<file path="config.mk">
export PLATFORM = asap7
export DESIGN_NAME = mem_stage_hs
export DESIGN_NICKNAME = d
export VERILOG_FILES = /design/src/rtl/mem_stage_hs.sv
export SDC_FILE = /design/constraint.sdc
export NUM_CORES = 1
export LEC_CHECK = 0
export BUFFER_PORTS_ARGS = -buffer_cell BUFx2_ASAP7_75t_R
export CORE_MARGIN = 3
export CORE_UTILIZATION = 41
export CORNER = BC
export DETAILED_ROUTE_END_ITERATION = 7
export GPL_ROUTABILITY_DRIVEN = 0
export PLACE_DENSITY = 0.79
export SLEW_MARGIN = 5
export SYNTH_ARGS = -nofsm -noshare
export SYNTH_HDL_FRONTEND = slang
export SYNTH_SLANG_ARGS = --single-unit
</file>
<file path="constraint.sdc">
# times in ps, capacitances in fF
create_clock -name clk -period 156 [get_ports clk]
set_input_delay 31.2 -clock clk [delete_from_list [all_inputs] [get_ports clk]]
set_output_delay 31.2 -clock clk [all_outputs]
set_load 1 [all_outputs]
</file>
<file path="src/rtl/mem_stage_hs.sv">
// MEM stage with req/gnt/rvalid data-memory handshake, sub-word load/store and MEM/WB register; MEM_MISALIGN_EXC_EN enables misalignment trap.
// Latency: non-memory ops and granted stores reach WB next edge; loads reach WB on the edge ending the rvalid cycle.
// Backpressure: o_stall holds upstream while an access awaits i_gnt or i_rvalid; WB receives bubbles meanwhile.
module mem_stage_hs #(
  parameter int DATA_W = 32,
  parameter int ADDR_W = 32,
  parameter int REG_AW = 5
) (
  input  logic                  clk,
  input  logic                  rst,
  input  logic                  i_valid,
  input  logic                  i_MemRead,
  input  logic                  i_MemWrite,
  input  logic [1:0]            i_size,
  input  logic                  i_unsigned,
  input  logic [ADDR_W-1:0]     i_ALUOut,
  input  logic [DATA_W-1:0]     i_RTData,
  input  logic                  i_Overflow,
  input  logic                  i_Mem2Reg,
  input  logic                  i_RegWrite,
  input  logic [REG_AW-1:0]     i_RegAddrW,
  output logic                  o_stall,
  output logic                  o_req,
  output logic                  o_we,
  output logic [ADDR_W-1:0]     o_addr,
  output logic [DATA_W/8-1:0]   o_be,
  output logic [DATA_W-1:0]     o_wdata,
  input  logic                  i_gnt,
  input  logic                  i_rvalid,
  input  logic [DATA_W-1:0]     i_rdata,
  output logic                  o_WB_valid,
  output logic                  o_WB_Mem2Reg,
  output logic                  o_WB_RegWrite,
  output logic [DATA_W-1:0]     o_WB_MemData,
  output logic [DATA_W-1:0]     o_WB_ALUData,
  output logic [REG_AW-1:0]     o_WB_RegAddrW,
  output logic                  o_WB_exc
);

  localparam int NB    = DATA_W / 8;
  localparam int OFF_W = $clog2(NB);

  typedef enum logic [1:0] {IDLE, REQ, RESP} state_t;

  state_t state_q, state_d;

  logic [OFF_W-1:0] off_raw;
  logic [OFF_W-1:0] off;
  logic [OFF_W-1:0] size_mask;
  logic             misaligned;
  logic             misalign_exc;
  logic             access_raw;
  logic             access;
  logic             is_write;
  logic             req;
  logic             complete;

  assign access_raw = i_valid & (i_MemRead | i_MemWrite) & ~i_Overflow;
  assign is_write   = i_MemWrite;
  assign off_raw    = i_ALUOut[OFF_W-1:0];
  // Low i_size bits of the offset must be zero for a naturally aligned access.
  assign size_mask  = ~({OFF_W{1'b1}} << i_size);
  assign misaligned = |(off_raw & size_mask);

`ifdef MEM_MISALIGN_EXC_EN
  assign off          = off_raw;
  assign misalign_exc = access_raw & misaligned;
`else
  assign off          = off_raw & ~size_mask;
  assign misalign_exc = 1'b0;
`endif

  assign access = access_raw & ~misalign_exc;

  always_ff @(posedge clk) begin
    if (rst) begin
      state_q <= IDLE;
    end else begin
      state_q <= state_d;
    end
  end

  always_comb begin
    state_d  = state_q;
    req      = 1'b0;
    complete = 1'b0;
    case (state_q)
      IDLE: begin
        if (access) begin
          req = 1'b1;
          if (i_gnt) begin
            if (is_write) complete = 1'b1;
            else          state_d  = RESP;
          end else begin
            state_d = REQ;
          end
        end
      end
      REQ: begin
        if (access) begin
          req = 1'b1;
          if (i_gnt) begin
            if (is_write) begin
              complete = 1'b1;
              state_d  = IDLE;
            end else begin
              state_d = RESP;
            end
          end
        end else begin
          state_d = IDLE;
        end
      end
      RESP: begin
        if (i_rvalid) begin
          complete = 1'b1;
          state_d  = IDLE;
        end
      end
      default: state_d = IDLE;
    endcase
  end

  assign o_req   = req & ~rst;
  assign o_we    = o_req & is_write;
  assign o_stall = access & ~complete & ~rst;
  assign o_addr  = {i_ALUOut[ADDR_W-1:OFF_W], {OFF_W{1'b0}}};

  logic [15:0] be_mask;
  logic [15:0] be_full;

  always_comb begin
    be_mask = 16'h00FF;
    case (i_size)
      2'd0:    be_mask = 16'h0001;
      2'd1:    be_mask = 16'h0003;
      2'd2:    be_mask = 16'h000F;
      default: be_mask = 16'h00FF;
    endcase
    be_full = be_mask << off;
  end

  assign o_be = be_full[NB-1:0];

  always_comb begin
    o_wdata = '0;
    case (i_size)
      2'd0: for (int i = 0; i < NB; i++)     o_wdata[8*i +: 8]   = i_RTData[7:0];
      2'd1: for (int i = 0; i < NB/2; i++)   o_wdata[16*i +: 16] = i_RTData[15:0];
      2'd2: for (int i = 0; i < NB/4; i++)   o_wdata[32*i +: 32] = i_RTData[31:0];
      default: o_wdata = i_RTData;
    endcase
  end

  logic [DATA_W-1:0] shifted;
  logic [DATA_W-1:0] ld_data;
  logic              sgn;

  always_comb begin
    shifted = i_rdata >> {off, 3'b000};
    sgn     = shifted[DATA_W-1];
    case (i_size)
      2'd0:    sgn = shifted[7];
      2'd1:    sgn = shifted[15];
      2'd2:    sgn = shifted[31];
      default: sgn = shifted[DATA_W-1];
    endcase
    ld_data = shifted;
    for (int i = 0; i < DATA_W; i++) begin
      if (i >= (8 << i_size)) ld_data[i] = sgn & ~i_unsigned;
    end
  end

  logic              wb_valid_q,    wb_valid_d;
  logic              wb_mem2reg_q,  wb_mem2reg_d;
  logic              wb_regwrite_q, wb_regwrite_d;
  logic [DATA_W-1:0] wb_memdata_q,  wb_memdata_d;
  logic [DATA_W-1:0] wb_aludata_q,  wb_aludata_d;
  logic [REG_AW-1:0] wb_regaddr_q,  wb_regaddr_d;
  logic              wb_exc_q,      wb_exc_d;

  // A stalled cycle pushes an all-zero bubble into WB.
  always_comb begin
    wb_valid_d    = 1'b0;
    wb_mem2reg_d  = 1'b0;
    wb_regwrite_d = 1'b0;
    wb_memdata_d  = '0;
    wb_aludata_d  = '0;
    wb_regaddr_d  = '0;
    wb_exc_d      = 1'b0;
    if (!o_stall) begin
      wb_valid_d    = i_valid;
      wb_mem2reg_d  = i_Mem2Reg;
      wb_regwrite_d = i_RegWrite & ~i_Overflow & ~misalign_exc;
      wb_memdata_d  = (access & ~is_write) ? ld_data : '0;
      wb_aludata_d  = DATA_W'(i_ALUOut);
      wb_regaddr_d  = i_RegAddrW;
      wb_exc_d      = misalign_exc;
    end
  end

  always_ff @(posedge clk) begin
    if (rst) begin
      wb_valid_q    <= 1'b0;
      wb_mem2reg_q  <= 1'b0;
      wb_regwrite_q <= 1'b0;
      wb_memdata_q  <= '0;
      wb_aludata_q  <= '0;
      wb_regaddr_q  <= '0;
      wb_exc_q      <= 1'b0;
    end else begin
      wb_valid_q    <= wb_valid_d;
      wb_mem2reg_q  <= wb_mem2reg_d;
      wb_regwrite_q <= wb_regwrite_d;
      wb_memdata_q  <= wb_memdata_d;
      wb_aludata_q  <= wb_aludata_d;
      wb_regaddr_q  <= wb_regaddr_d;
      wb_exc_q      <= wb_exc_d;
    end
  end

  assign o_WB_valid    = wb_valid_q;
  assign o_WB_Mem2Reg  = wb_mem2reg_q;
  assign o_WB_RegWrite = wb_regwrite_q;
  assign o_WB_MemData  = wb_memdata_q;
  assign o_WB_ALUData  = wb_aludata_q;
  assign o_WB_RegAddrW = wb_regaddr_q;
  assign o_WB_exc      = wb_exc_q;

endmodule
</file>
# After elaboration in Yosys (flattened, before gate mapping)
# Index checks and enable logic that the tools add are counted.
dict set report classes {
  n_bitwise 19
  n_mux 50
  n_reduce_logical 6
  shift 4
  eq_ne 8
  order_cmp 32
}
# op count
set op_table {}
lappend op_table {{$ge A6 B32 Y1 const A} 16}
lappend op_table {{$ge A5 B32 Y1 const A} 8}
lappend op_table {{$ge A4 B32 Y1 const A} 4}
lappend op_table {{$ge A3 B32 Y1 const A} 2}
lappend op_table {{$pmux W32 S2} 1}
lappend op_table {{$mux W1} 38}
lappend op_table {{$ge A1 B32 Y1 const A} 1}
lappend op_table {{$ge A2 B32 Y1 const A} 1}
lappend op_table {{$shl A4 B2 Y32 const A} 1}
lappend op_table {{$shr A32 B5 Y32} 1}
lappend op_table {{$pmux W8 S3} 1}
lappend op_table {{$shl A16 B2 Y4} 1}
lappend op_table {{$mux W2} 7}
lappend op_table {{$and A1 B1 Y1} 9}
lappend op_table {{$ne A3 B3 Y1 const B} 2}
lappend op_table {{$not A1 Y1} 6}
lappend op_table {{$pmux W2 S3} 1}
lappend op_table {{$eq A2 B1 Y1 const B} 2}
lappend op_table {{$eq A2 B2 Y1 const B} 2}
lappend op_table {{$logic_not A2 Y1} 2}
lappend op_table {{$ne A2 B2 Y1 const B} 2}
lappend op_table {{$not A2 Y2} 2}
lappend op_table {{$pmux W1 S2} 2}
lappend op_table {{$reduce_and A4 Y1} 1}
lappend op_table {{other kinds (5)} 6}
dict set report totals {
  word_cells 126
  register_bits 74
  out_inout_bits 144
  inputBits 114
}

# Depth between registers and ports, before layout
# Gate-level depths: netlist of the first run.
dict set report depth {
  depth_word 9
  depth_mapped 7
  depth_no_buf 5
}

# Worst setup path after synthesis of the first run
# Ideal clock, no wire load.
dict set report synth_path {
  path_kind {input to register}
  from {in i_ALUOut[1]}
  to {reg wb_memdata_q[30] (netlist: o_WB_MemData[30])}
  setup_time_ps 7.1
  t_arrival_ps 168.1
  stages 7
  required_ps 148.9
  n_path_buf 2
  slack_ps -19.1
  path_cell_list {BUFx6f INVx4 OA211x2 OR4x2 BUFx6f AO32x1 OA21x2}
}
dict set report synth_between {
  elab_chain_len 5
}
# item line
set synth_rtl {}
lappend synth_rtl {{from (decl)} 16} ;# input logic [ADDR_W-1:0] i_ALUOut,
lappend synth_rtl {{$and A2 B2 Y2 (*)} 69} ;# assign off = off_raw & ~size_mask;
lappend synth_rtl {{$shr A32 B5 Y32 (*)} 160} ;# shifted = i_rdata >> {off, 3'b000};
lappend synth_rtl {{$pmux W1 S2} 162} ;# case (i_size)
lappend synth_rtl {{$and A1 B1 Y1} 170} ;# if (i >= (8 << i_size)) ld_data[i] = sgn & ~i_unsigned;
lappend synth_rtl {{$mux W1 (*)} 170}
lappend synth_rtl {{to (signal assigned)} 215} ;# wb_memdata_q <= wb_memdata_d;
lappend synth_rtl {{to (decl)} 177} ;# logic [DATA_W-1:0] wb_memdata_q, wb_memdata_d;
# Every way passes the cells marked *; elsewhere a longest branch is shown, timed or not.
# A chain may end at the register's enable or synchronous reset.

# Worst setup path after layout of the first run
dict set report layout_path {
  from {reg state_q[1]}
  to {out o_stall}
}
dict set report layout_between {
  elab_chain_len 6
  word_cells_on_any_way 8
  cone_classes {eq/ne (2); mux (1); bitwise (3); reduce/logical (2)}
}
# item line
set layout_rtl {}
lappend layout_rtl {{from (decl)} 45} ;# state_t state_q, state_d;
lappend layout_rtl {{from (signal assigned)} 79} ;# state_q <= state_d;
lappend layout_rtl {{$eq A2 B1 Y1 or $logic_not A2 Y1 (tied branches)} 87} ;# case (state_q)
lappend layout_rtl {{$reduce_or A2 Y1 (no line)} n/a}
lappend layout_rtl {{$pmux W1 S2 (*)} 87}
lappend layout_rtl {{$not A1 Y1 (*)} 126} ;# assign o_stall = access & ~complete & ~rst;
lappend layout_rtl {{$and A1 B1 Y1 (*) (2 in series)} 126}
lappend layout_rtl {{to (decl)} 22} ;# output logic o_stall,
# Marks and branches as above.

==> summary.md, run 1 <==
| Metric | Value |
|---|---|
| Slew @ Worst Pin | 44.6 ps |
| Antenna Cells | 0 |
| Register area share after synthesis | 0.404 |
| Power Density | between 20000 and 25000 nW/um^2 |
| # fillers | 594 |
| Via count | approximately 5200 |
| Avg Vias per Cell | ~6.2 |
| Core area | 126 sq um |
| # IOs | 258 |
| Slew Limit Fails | 0 |
| Critical path required time | roughly 120 ps |
| Number of cells produced by synthesis | approximately 470 |
| Endpoint type of the worst setup path | output pin |
| Hold path startpoint | i_gnt |
| R2R Setup Slk | -21 ps |
| Final core utilization | 0.662 |
| First-pass GRT wire length | ~3.1 mm |
| Die height | around 17 microns |
| Top cell type's share of synthesized area | 0.404 |
| Chip Width | approximately 17 microns |
| Final hold violations | 0 |
| Register area | roughly 22 sq um |
| Yosys warning count | 1 |
| P_leak | approximately 0.057 uW |
| Clock transition at the registers of the reported paths | roughly 17 ps |
| Hold WC Path Type | in -> reg |
| Vias in the first global route | slightly above 5000 |
| Core Rows | a little over 40 |
| # H-tree levels | 3 |
| FF-to-FF Start | state_q[1] |
| DR DRC count | 0 |
| Die area | ~300 sq um |
| Synthesized cell area | approximately 53 sq um |
| Final non-filler cell total | around 840 |
| Share of layout cells above drive strength 1 | 0.644 |
| Overall Global Routing Usage | 0.0833 |
| Fmax | roughly 5.4 GHz |
| Nets | 868 |
| Detail Placement HPWL | 1.76 mm |
| Proportion of synthesized flip-flops having asynchronous set or reset | 0 |
| Hold Crit Endpoint | state_q[0] |
| Inserted Clock Buffers | 9 |
| Area contributors post-synth | DFFHQNx1 (40%), AND2x2 (13%), BUFx2 (9.1%) |
| Ratio of final minimum period to clock period | 1.20 |
| P&R area growth vs syn | 55.6% |
| 1st-pass router iterations | 4 |
| Tmin final | 187 ps |
| Finished Cell Area | 83.1 sq um |
| Input/output buffers | roughly 250 |
| Syn_area_per_cell | between 0.1 and 0.15 sq um |
| Final WS setup | -30.9 ps |
| Deepest clock path buffer count | 2 |
| Setup violators final | 43 |
| WHS | between 2 and 3 ps |
| Congestion Overflow GR | 0 |
| Most common cell in the netlist | INVx1 |
| Max Cap Viol | 0 |
| Synth area leader | DFFHQNx1 |
| Reg2Reg Capture Point | o_WB_ALUData[25] |
| Clk root buf | BUFx4 |
| Main synth FF type | DFFHQNx1 |
| Starting DRT DRC Count | 204 |
| Placed insts | between 700 and 800 |
| Slew Limit Headroom | 0.861 |
| Peak VDD IR | roughly 8.2 mV |
| CTS sink cnt | 74 |
| Largest net degree at the start of global routing | 33 |
| List of most frequent post-synthesis cells | INVx1 (83), AND2x2 (77), DFFHQNx1 (74) |
| CTS tree | done |
| Hold path depth | 3 |
| Clock latency on the worst-skew pair | between 40 and 50 ps |
| Worst setup SP type | register |
| Routed wire length | ~2.2 mm |
| RSZ-0062 raised after global routing | yes |
| Routed length per instance | between 2 and 3 microns |
| R2R cell count | 8 |
| CP arrival | 156 ps |
| Skew final | about 2.2 ps |
| Placed cell areas | 75.1 sq um |
| Multi-input gate area | roughly 25 sq um |
| Post-route antenna net violation count | 0 |
| Setup Crit Path Kind | reg -> out |
| Run status | complete, but fails checks |
| Violated checks | setup timing |
| Starting density of the core | 0.426 |
| Synth cell types | 19 |
| Yosys reg bits | 74 |
| CP max FO | 3 |
[state kept, by name, summed over array words and instances, names as in the netlist]
register	cells
o_WB_ALUData	32
o_WB_MemData	32
o_WB_RegAddrW	5
state_q	2
o_WB_Mem2Reg	1
o_WB_RegWrite	1
o_WB_valid	1
[power breakdown]
part / total [uW] / switching (uW) / internal, uW
Sequential: 737 / 7.03 / 730
Clock: 540 / 269 / 271
Combinational: 475 / 192 / 282
Total: 1750 / 468 / 1280
[final cells by class]
type                            instances  share of cell area
Tap cell                               82              0.0288
Inverter                               84              0.0459
Multi-Input combinational cell        236               0.305
Tie cell                                3             0.00158
Timing Repair Buffer                  346               0.336
Sequential cell                        74               0.260
Clock inverter                          4             0.00438
Clock buffer                           12              0.0191
[routing by layer]
metal  routed length (microns)  track usage  part of all wire  vias to the layer above
M1                           -            -                 -                     2049
M2                         631        0.141              0.29                     2535
M3                         838        0.139              0.39                      486
M4                         514       0.0954              0.24                      117
M5                         187       0.0425             0.086                        0
M6                           0            0                 0                        0
M7                           0            0                 0                        -
[worst max-delay path by stage]
stage           startpoint          endpoint  cells past startpoint
6_report        state_q[1]           o_stall                      4
5_1_grt         state_q[1]           o_stall                      4
4_1_cts         state_q[1]           o_stall                      4
3_5_place_dp     i_size[1]  o_WB_MemData[28]                      7
3_3_place_gp   i_ALUOut[1]  o_WB_MemData[25]                      7
2_1_floorplan   state_q[1]     o_WB_RegWrite                      7
[cells in the final DEF (no fill, tap or decap), drive strengths merged]
| master | n |
|---|---|
| OR4 | 1 |
| AO32 | 16 |
| INV | 88 |
| OA21 | 24 |
| OR2 | 2 |
| NOR2 | 2 |
| AO221 | 13 |
| BUF | 358 |
| AND4 | 5 |
| DFFHQN | 74 |
| AND3 | 27 |
| AND2 | 77 |
| TIELO | 3 |
| OA211 | 14 |
| NAND2 | 2 |
| AO21 | 53 |
[timing repair]
| action | in CTS | in global routing |
|---|---|---|
| pin swaps | 5 | 5 |
| cloned | 5 | 0 |
| hold endpoints to repair | 37 | 0 |
| resized for setup | 35 | 23 |
| setup buffers | 9 | 8 |
| hold buffers | 37 | 0 |
| setup endpoints to repair | 101 | 71 |
[stage by stage]
stage	total power (uW)	setup WS, ps	setup TNS (ps)
global route	1800	-36.0	-838
global placement	1180	-27.8	-1649
floorplan	1010	-14.4	-574
finish	1750	-30.9	-711
detailed placement	1180	-30.7	-1768
CTS	1740	-30.8	-611
[critical path, cell delays in order, from the launching register on]
cell	delay (ps)
DFFHQNx1	41
BUFx3	16
OA21x2	17
OA211x2	21
BUFx3	13
[cell families (layout without fill, tap and decap cells)]
kind of cell           after synthesis  after routing  share of synthesized area
buffers and inverters              155            446                      0.170
and+or+nand+nor                    116            116                      0.192
other                                1              3                   0.000819
AOI/OAI and AO/OA                  120            120                      0.234
DFF                                 74             74                      0.404
No activity file was read; power rests on OpenSTA's default activity.
==> inputs of run 2 (changes only) <==
==> config.mk (replaced) <==
export PLATFORM = asap7
export DESIGN_NAME = mem_stage_hs
export DESIGN_NICKNAME = d
export VERILOG_FILES = /design/src/rtl/mem_stage_hs.sv
export SDC_FILE = /design/constraint.sdc
export NUM_CORES = 1
export LEC_CHECK = 0
export CORE_MARGIN = 3
export CORE_UTILIZATION = 35
export CORNER = BC
export DETAILED_ROUTE_END_ITERATION = 7
export DONT_BUFFER_PORTS = 1
export GPL_ROUTABILITY_DRIVEN = 0
export SLEW_MARGIN = 5
export SYNTH_ARGS = -nofsm -noshare
export SYNTH_HDL_FRONTEND = slang
export SYNTH_SLANG_ARGS = --single-unit
==> summary.md, run 2 (synthesis results as in run 1) <==
| Metric | Value |
|---|---|
| Skew final | 2.95 ps (+0.703 ps) |
| Final hold violations | 0 (unchanged) |
| Die area | 337 sq um (+11%) |
| Die height | 18.4 microns (+5.4%) |
| CTS tree | done |
| Avg Vias per Cell | 6.92 (+12%) |
| Peak VDD IR | 9.05 mV (+11%) |
| Run status | complete, but fails checks |
| Reg2Reg Capture Point | o_WB_RegAddrW[4] |
| Inserted Clock Buffers | 9 (unchanged) |
| Starting density of the core | 0.365 (-0.0603) |
| Finished Cell Area | 68.8 sq um (-17%) |
| Clk root buf | BUFx4 |
| Register area | 21.6 sq um (unchanged) |
| Max Cap Viol | 0 (unchanged) |
| Clock latency on the worst-skew pair | 49 ps (+2 ps) |
| Hold path depth | 2 (-1) |
| Ratio of final minimum period to clock period | 1.21 (+0.0153) |
| Endpoint type of the worst setup path | output pin |
| Placed insts | 509 (-34%) |
| Chip Width | 18.4 microns (+5.4%) |
| Placed cell areas | 55.6 sq um (-26%) |
| Fmax | 5.28 GHz (-1.3%) |
| Setup violators final | 75 (+74%) |
| Antenna Cells | 0 (unchanged) |
| P_leak | 0.0463 uW (-18%) |
| Place WS | -22.3 ps (+8.33 ps) |
| # IOs | 258 (unchanged) |
| Hold Crit Endpoint | o_WB_MemData[20] |
| Core area | 146 sq um (+17%) |
| 1st-pass router iterations | 4 (unchanged) |
| Via count | 4535 (-13%) |
| CP max FO | 4 (+1) |
| Top Family by Delay on Critical Path | flip-flops |
| Hold path startpoint | i_size[1] |
| Detail Placement HPWL | 1.51 mm (-14%) |
| P&R area growth vs syn | 28.8% |
| Routed wire length | 2.01 mm (-7.6%) |
| DR DRC count | 0 (unchanged) |
| FF-to-FF Start | state_q[1] |
| Commonest non-fill, non-tap cell in the layout | BUFx2 |
| Slew @ Worst Pin | 45.5 ps (+0.872 ps) |
| Post-route antenna net violation count | 0 (unchanged) |
| Hold WC Path Type | in -> reg |
| Final non-filler cell total | 655 (-22%) |
| Share of layout cells above drive strength 1 | 0.520 (-0.124) |
| # fillers | 692 (+16%) |
| Tmin final | 189 ps (+2.39 ps) |
| CTS sink cnt | 74 (unchanged) |
| WHS | 2.21 ps (-0.588 ps) |
| Most frequent cells in the layout | BUFx2 (114), INVx1 (81), DFFHQNx1 (74) |
| RSZ-0062 raised after global routing | yes |
| Crit path largest cell delay | 47 ps (+6 ps) |
| Slew Limit Fails | 0 (unchanged) |
| # H-tree levels | 3 (unchanged) |
| Nets | 676 (-22%) |
| Routed length per instance | 3.06 microns (+19%) |
| Vias in the first global route | 4162 (-19%) |
| Overall Global Routing Usage | 0.0673 (-0.0160) |
| WL M3 | 794 microns (-5.3%) |
| CP Cell Sequence | INVx1, OA21x2, OA211x2, BUFx3 |
| Input/output buffers | 0 (-100%) |
| Violated checks | setup timing |
| CP max-delay cell | DFFHQNx1 |
| R2R Setup Slk | -26 ps (-6 ps) |
| Starting DRT DRC Count | 183 (-10%) |
| CP arrival | 158 ps (+2 ps) |
| Largest net degree at the start of global routing | 45 (+36%) |
| Critical path required time | 125 ps (about the same) |
| First-pass GRT wire length | 2.74 mm (-11%) |
| R2R cell count | 8 (unchanged) |
| Clock transition at the registers of the reported paths | 19 ps (+2 ps) |
| Multi-input gate area | 25.3 sq um (-0.29%) |
| Congestion Overflow GR | 0 (unchanged) |
| Setup Crit Path Kind | reg -> out |
| Power Density | 25100 nW/um^2 (+19%) |
| Worst path bufs/invs | 2 (unchanged) |
| Routed M2 length | 637 microns (+0.95%) |
| Deepest clock path buffer count | 2 (unchanged) |
| Final TNS setup | -1329 ps (-618 ps) |
| Worst setup SP type | register |
| Final WS setup | -33.3 ps (-2.39 ps) |
| Slew Limit Headroom | 0.858 (-0.00273) |
| M4 WL | 420 microns (-18%) |
| Core Rows | 44 (+7.3%) |
[run 2: changes by cell type in the layout (fill, tap and decap cells not counted), moves of 2 or more]
cell     previous run  this run
BUFx3              40        24
NAND2x1             0         2
BUFx12f             4         1
NAND2x2             2         0
INVx3               3         1
BUFx4f              3         0
BUFx6f             18        15
BUFx2             283       114
[run 2: timing repair]
item,4_1_cts,5_1_grt
hold endpoints to repair,58,15
hold buffers,106,8
endpoints found under the setup margin,73,75
gates cloned,5,1
resized for setup,24,8
setup buffers,4,9
pin swaps,6,3
[run 2: report_power, final]
group	leakage [uW]	total (uW)	internal, uW	switching [uW]
combinational	0.0321	323	193	130
clock	0.00215	667	371	296
sequential	0.0120	736	729	7.08
[run 2: through the flow]
stage	utilization	total power [uW]
global route	0.470	1770
detailed placement	0.380	997
CTS	0.461	1720
floorplan	-	1010
finish	0.470	1730
global placement	0.380	995
[run 2: cell type report]
| cell class | count | share of cell area |
|---|---|---|
| clock inverters | 4 | 0.00890 |
| well taps | 88 | 0.0373 |
| repair buffers | 154 | 0.187 |
| flip-flops and latches | 74 | 0.314 |
| clock buffers | 12 | 0.0295 |
| inverters | 84 | 0.0547 |
| tie cells | 3 | 0.00191 |
| multi-input cells | 236 | 0.367 |
[run 2: worst max path at each step]
stage / from / to / slack (ps) / cells after the start
detailed placement: state_q[1] / o_WB_ALUData[0] / -22 / 6
global route: state_q[1] / o_stall / -40 / 4
CTS: state_q[1] / o_stall / -34 / 4
finish: state_q[1] / o_stall / -33 / 4
floorplan: state_q[1] / o_WB_RegWrite / -14 / 7
global placement: state_q[1] / o_WB_ALUData[1] / -19 / 6
[run 2: metal layers]
metal	GRT usage	part of all wire
M7	0	0
M6	0	0
M5	0.0304	0.077
M4	0.0762	0.21
M3	0.112	0.40
M2	0.118	0.32
==> inputs of run 3 (changes only) <==
--- a/config.mk
+++ b/config.mk
@@ -5,6 +5,7 @@
 export SDC_FILE = /design/constraint.sdc
 export NUM_CORES = 1
 export LEC_CHECK = 0
+export ABC_AREA = 1
 export CORE_MARGIN = 3
 export CORE_UTILIZATION = 35
 export CORNER = BC
==> summary.md, run 3 <==
| Metric | Value |
|---|---|
| P_leak | 0.0447 uW (-3.5%) |
| Input/output buffers | 0 (unchanged) |
| Part of the power in the clock network | 0.332 (-0.054) |
| Area contributors post-synth | DFFHQNx1 (40%), AND2x2 (10%), BUFx2 (7.3%) |
| Placed cell areas | 55.9 sq um (+0.55%) |
| Endpoint type of the worst setup path | output pin |
| 1st-pass router iterations | 4 (unchanged) |
| Finished Cell Area | 69.4 sq um (+0.91%) |
| Setup Crit Path Kind | reg -> out |
| Proportion of synthesized flip-flops having asynchronous set or reset | 0 (unchanged) |
| Overall Global Routing Usage | 0.0690 (+0.00166) |
| Avg Vias per Cell | 6.32 (-8.7%) |
| Max Cap Viol | 0 (unchanged) |
| Die height | 18.4 microns (+0.25%) |
| DR DRC count | 0 (unchanged) |
| Sw frac | 0.259 (+0.00855) |
| Yosys warning count | 1 (unchanged) |
| Psw | 426 uW (-1.5%) |
| Fmax | 5.53 GHz (+4.6%) |
| Ratio of final minimum period to clock period | 1.16 (-0.0534) |
| Worst path bufs/invs | 2 (unchanged) |
| Antenna Cells | 0 (unchanged) |
| Peak VDD IR | 6.43 mV (-29%) |
| Synth cell types | 29 (+10) |
| Synth area leader | DFFHQNx1 |
| CTS tree | done |
| Most frequent cells in the layout | BUFx2 (124), INVx1 (84), DFFHQNx1 (73) |
| Top Family by Delay on Critical Path | flip-flops |
| CP arrival | 150 ps (-8 ps) |
| Slew Limit Headroom | 0.872 (+0.0144) |
| Starting DRT DRC Count | 105 (-43%) |
| Die area | 339 sq um (+0.49%) |
| Slew @ Worst Pin | 40.9 ps (-4.59 ps) |
| CTS sink cnt | 74 (unchanged) |
| Starting density of the core | 0.358 (-0.00705) |
| Final core utilization | 0.462 (-0.00829) |
| Number of cells produced by synthesis | 452 (-3.0%) |
| Main synth FF type | DFFHQNx1 |
| Clock latency on the worst-skew pair | 46 ps (-3 ps) |
| Congestion Overflow GR | 0 (unchanged) |
| Critical path required time | 125 ps (about the same) |
| RSZ-0062 raised after global routing | yes |
| Sequential power share | 0.454 (+0.027) |
| Top cell type's share of synthesized area | 0.401 (-0.00295) |
| Clock transition at the registers of the reported paths | 18 ps (about the same) |
| Int Power | 1220 uW (-5.8%) |
| Run status | complete, but fails checks |
| Register area share after synthesis | 0.401 (-0.00295) |
| Violated checks | setup timing |
| Power Density | 23700 nW/um^2 (-5.6%) |
| WHS | 2.18 ps (-0.0390 ps) |
| Synthesized cell area | 53.8 sq um (+0.74%) |
| Vias in the first global route | 4148 (-0.34%) |
| CP max FO | 2 (-2) |
| # H-tree levels | 3 (unchanged) |
| P&R area growth vs syn | 29.0% |
| Yosys reg bits | 74 (unchanged) |
| Final TNS setup | -1352 ps (-23.4 ps) |
| Setup violators final | 75 (unchanged) |
| Crit path largest cell delay | 39 ps (-8 ps) |
| Most common cell in the netlist | INVx1 |
| Final WS setup | -25.0 ps (+8.33 ps) |
| CP max-delay cell | DFFHQNx1 |
| Post-route antenna net violation count | 0 (unchanged) |
| Core area | 150 sq um (+2.7%) |
| Tmin final | 181 ps (-8.33 ps) |
| Via count | 4284 (-5.5%) |
| Syn_area_per_cell | 0.119 sq um (+3.9%) |
| Core Rows | 45 (+2.3%) |
| First-pass GRT wire length | 2.77 mm (+0.88%) |
| Deepest clock path buffer count | 2 (unchanged) |
| Routed wire length | 2.01 mm (about the same) |
| Share of layout cells above drive strength 1 | 0.498 (-0.0220) |
| Comb power frac | 0.214 (+0.027) |
| Detail Placement HPWL | 1.54 mm (+1.6%) |
| Chip Width | 18.4 microns (+0.25%) |
| Final hold violations | 0 (unchanged) |
| Commonest non-fill, non-tap cell in the layout | BUFx2 |
| Largest net degree at the start of global routing | 39 (-13%) |
| Clk root buf | BUFx4 |
| Routed length per instance | 2.96 microns (-3.5%) |
| CP Cell Sequence | INVx1, NOR2x1, AOI22x1, AND2x4, BUFx6f |
| Worst setup SP type | register |
| Slew Limit Fails | 0 (unchanged) |
| # IOs | 258 (unchanged) |
| Skew final | 1.82 ps (-1.13 ps) |
| Hold WC Path Type | in -> reg |
| List of most frequent post-synthesis cells | INVx1 (86), DFFHQNx1 (74), AND2x2 (62) |
| Nets | 697 (+3.1%) |
| Inserted Clock Buffers | 9 (unchanged) |
## run 3: changes by cell type after synthesis, moves of 4 or more
cell	delta
AND3x1	-16
AO21x1	-15
AOI22x1	+5
AND4x1	-4
NOR2x1	+6
AND2x2	-15
OA21x2	-10
AOI21x1	+29
OA211x2	-13
NAND2x1	+28
NAND2x2	+6
NAND3x1	+4
BUFx2	-13
AO32x1	-16
## run 3: per-layer routing
layer | wire [microns] | vias up | global-route usage
M2 | 617 | 2132 | 0.116
M6 | 0 | 0 | 0
M1 | - | 1615 | -
M4 | 425 | 139 | 0.0722
M3 | 826 | 396 | 0.123
M5 | 136 | 2 | 0.0322
M7 | 0 | - | 0
## run 3: final cells by class
class | instances | area (sq um)
tie cells | 3 | 0.131
inverters | 89 | 4.01
fillers | 712 | 80.8
repair buffers | 177 | 15.3
well taps | 90 | 2.62
clock buffers | 14 | 1.78
clock inverters | 2 | 0.175
multi-input cells | 229 | 23.8
flip-flops and latches | 74 | 21.6
## run 3: final timing paths
path,startpoint,end,slack (ps),cells past startpoint
worst max-delay path,state_q[0],o_stall,-25,5
worst min-delay path,i_rdata[14],o_WB_MemData[14],2,3
worst max register to register,state_q[0],o_WB_MemData[8],-24,9
worst min register to register,state_q[0],state_q[0],73,4
## run 3: cells by family after synthesis
family / after synthesis / share of synthesized area
buf+inv: 148 / 0.162
flops: 74 / 0.401
compound gates: 100 / 0.202
simple gates: 129 / 0.234
other cells: 1 / 0.000813
## run 3: through the flow
step	std cells	worst slack, ps	power [uW]
floorplan	454	-20.3	1010
global placement	524	-9.77	1020
detailed placement	524	-13.7	1020
CTS	666	-27.6	1640
global route	678	-34.8	1690
finish	678	-25.0	1640
## run 3: what timing repair did
action / CTS / global route
hold buffers: 112 / 11
cloned: 8 / 1
resized for setup: 31 / 11
endpoints found under the setup margin: 56 / 85
hold endpoints to repair: 65 / 11
pin swaps: 5 / 4
setup buffers: 6 / 1
## run 3: power by group through the flow
| stage | sequential, uW | clock [uW] | combinational (uW) |
|---|---|---|---|
| finish | 747 | 545 | 352 |
| global route | 747 | 576 | 370 |
| CTS | 747 | 554 | 343 |
| detailed placement | 772 | 0 | 249 |
| global placement | 772 | 0 | 248 |
| floorplan | 771 | 0 | 237 |
## run 3: worst register-to-register path, delay by kind of cell (launching register included)
family,cells,stage delay (ps)
AOI/OAI and AO/OA,2,21
buffers and inverters,3,47
DFF,1,40
and+or+nand+nor,4,63
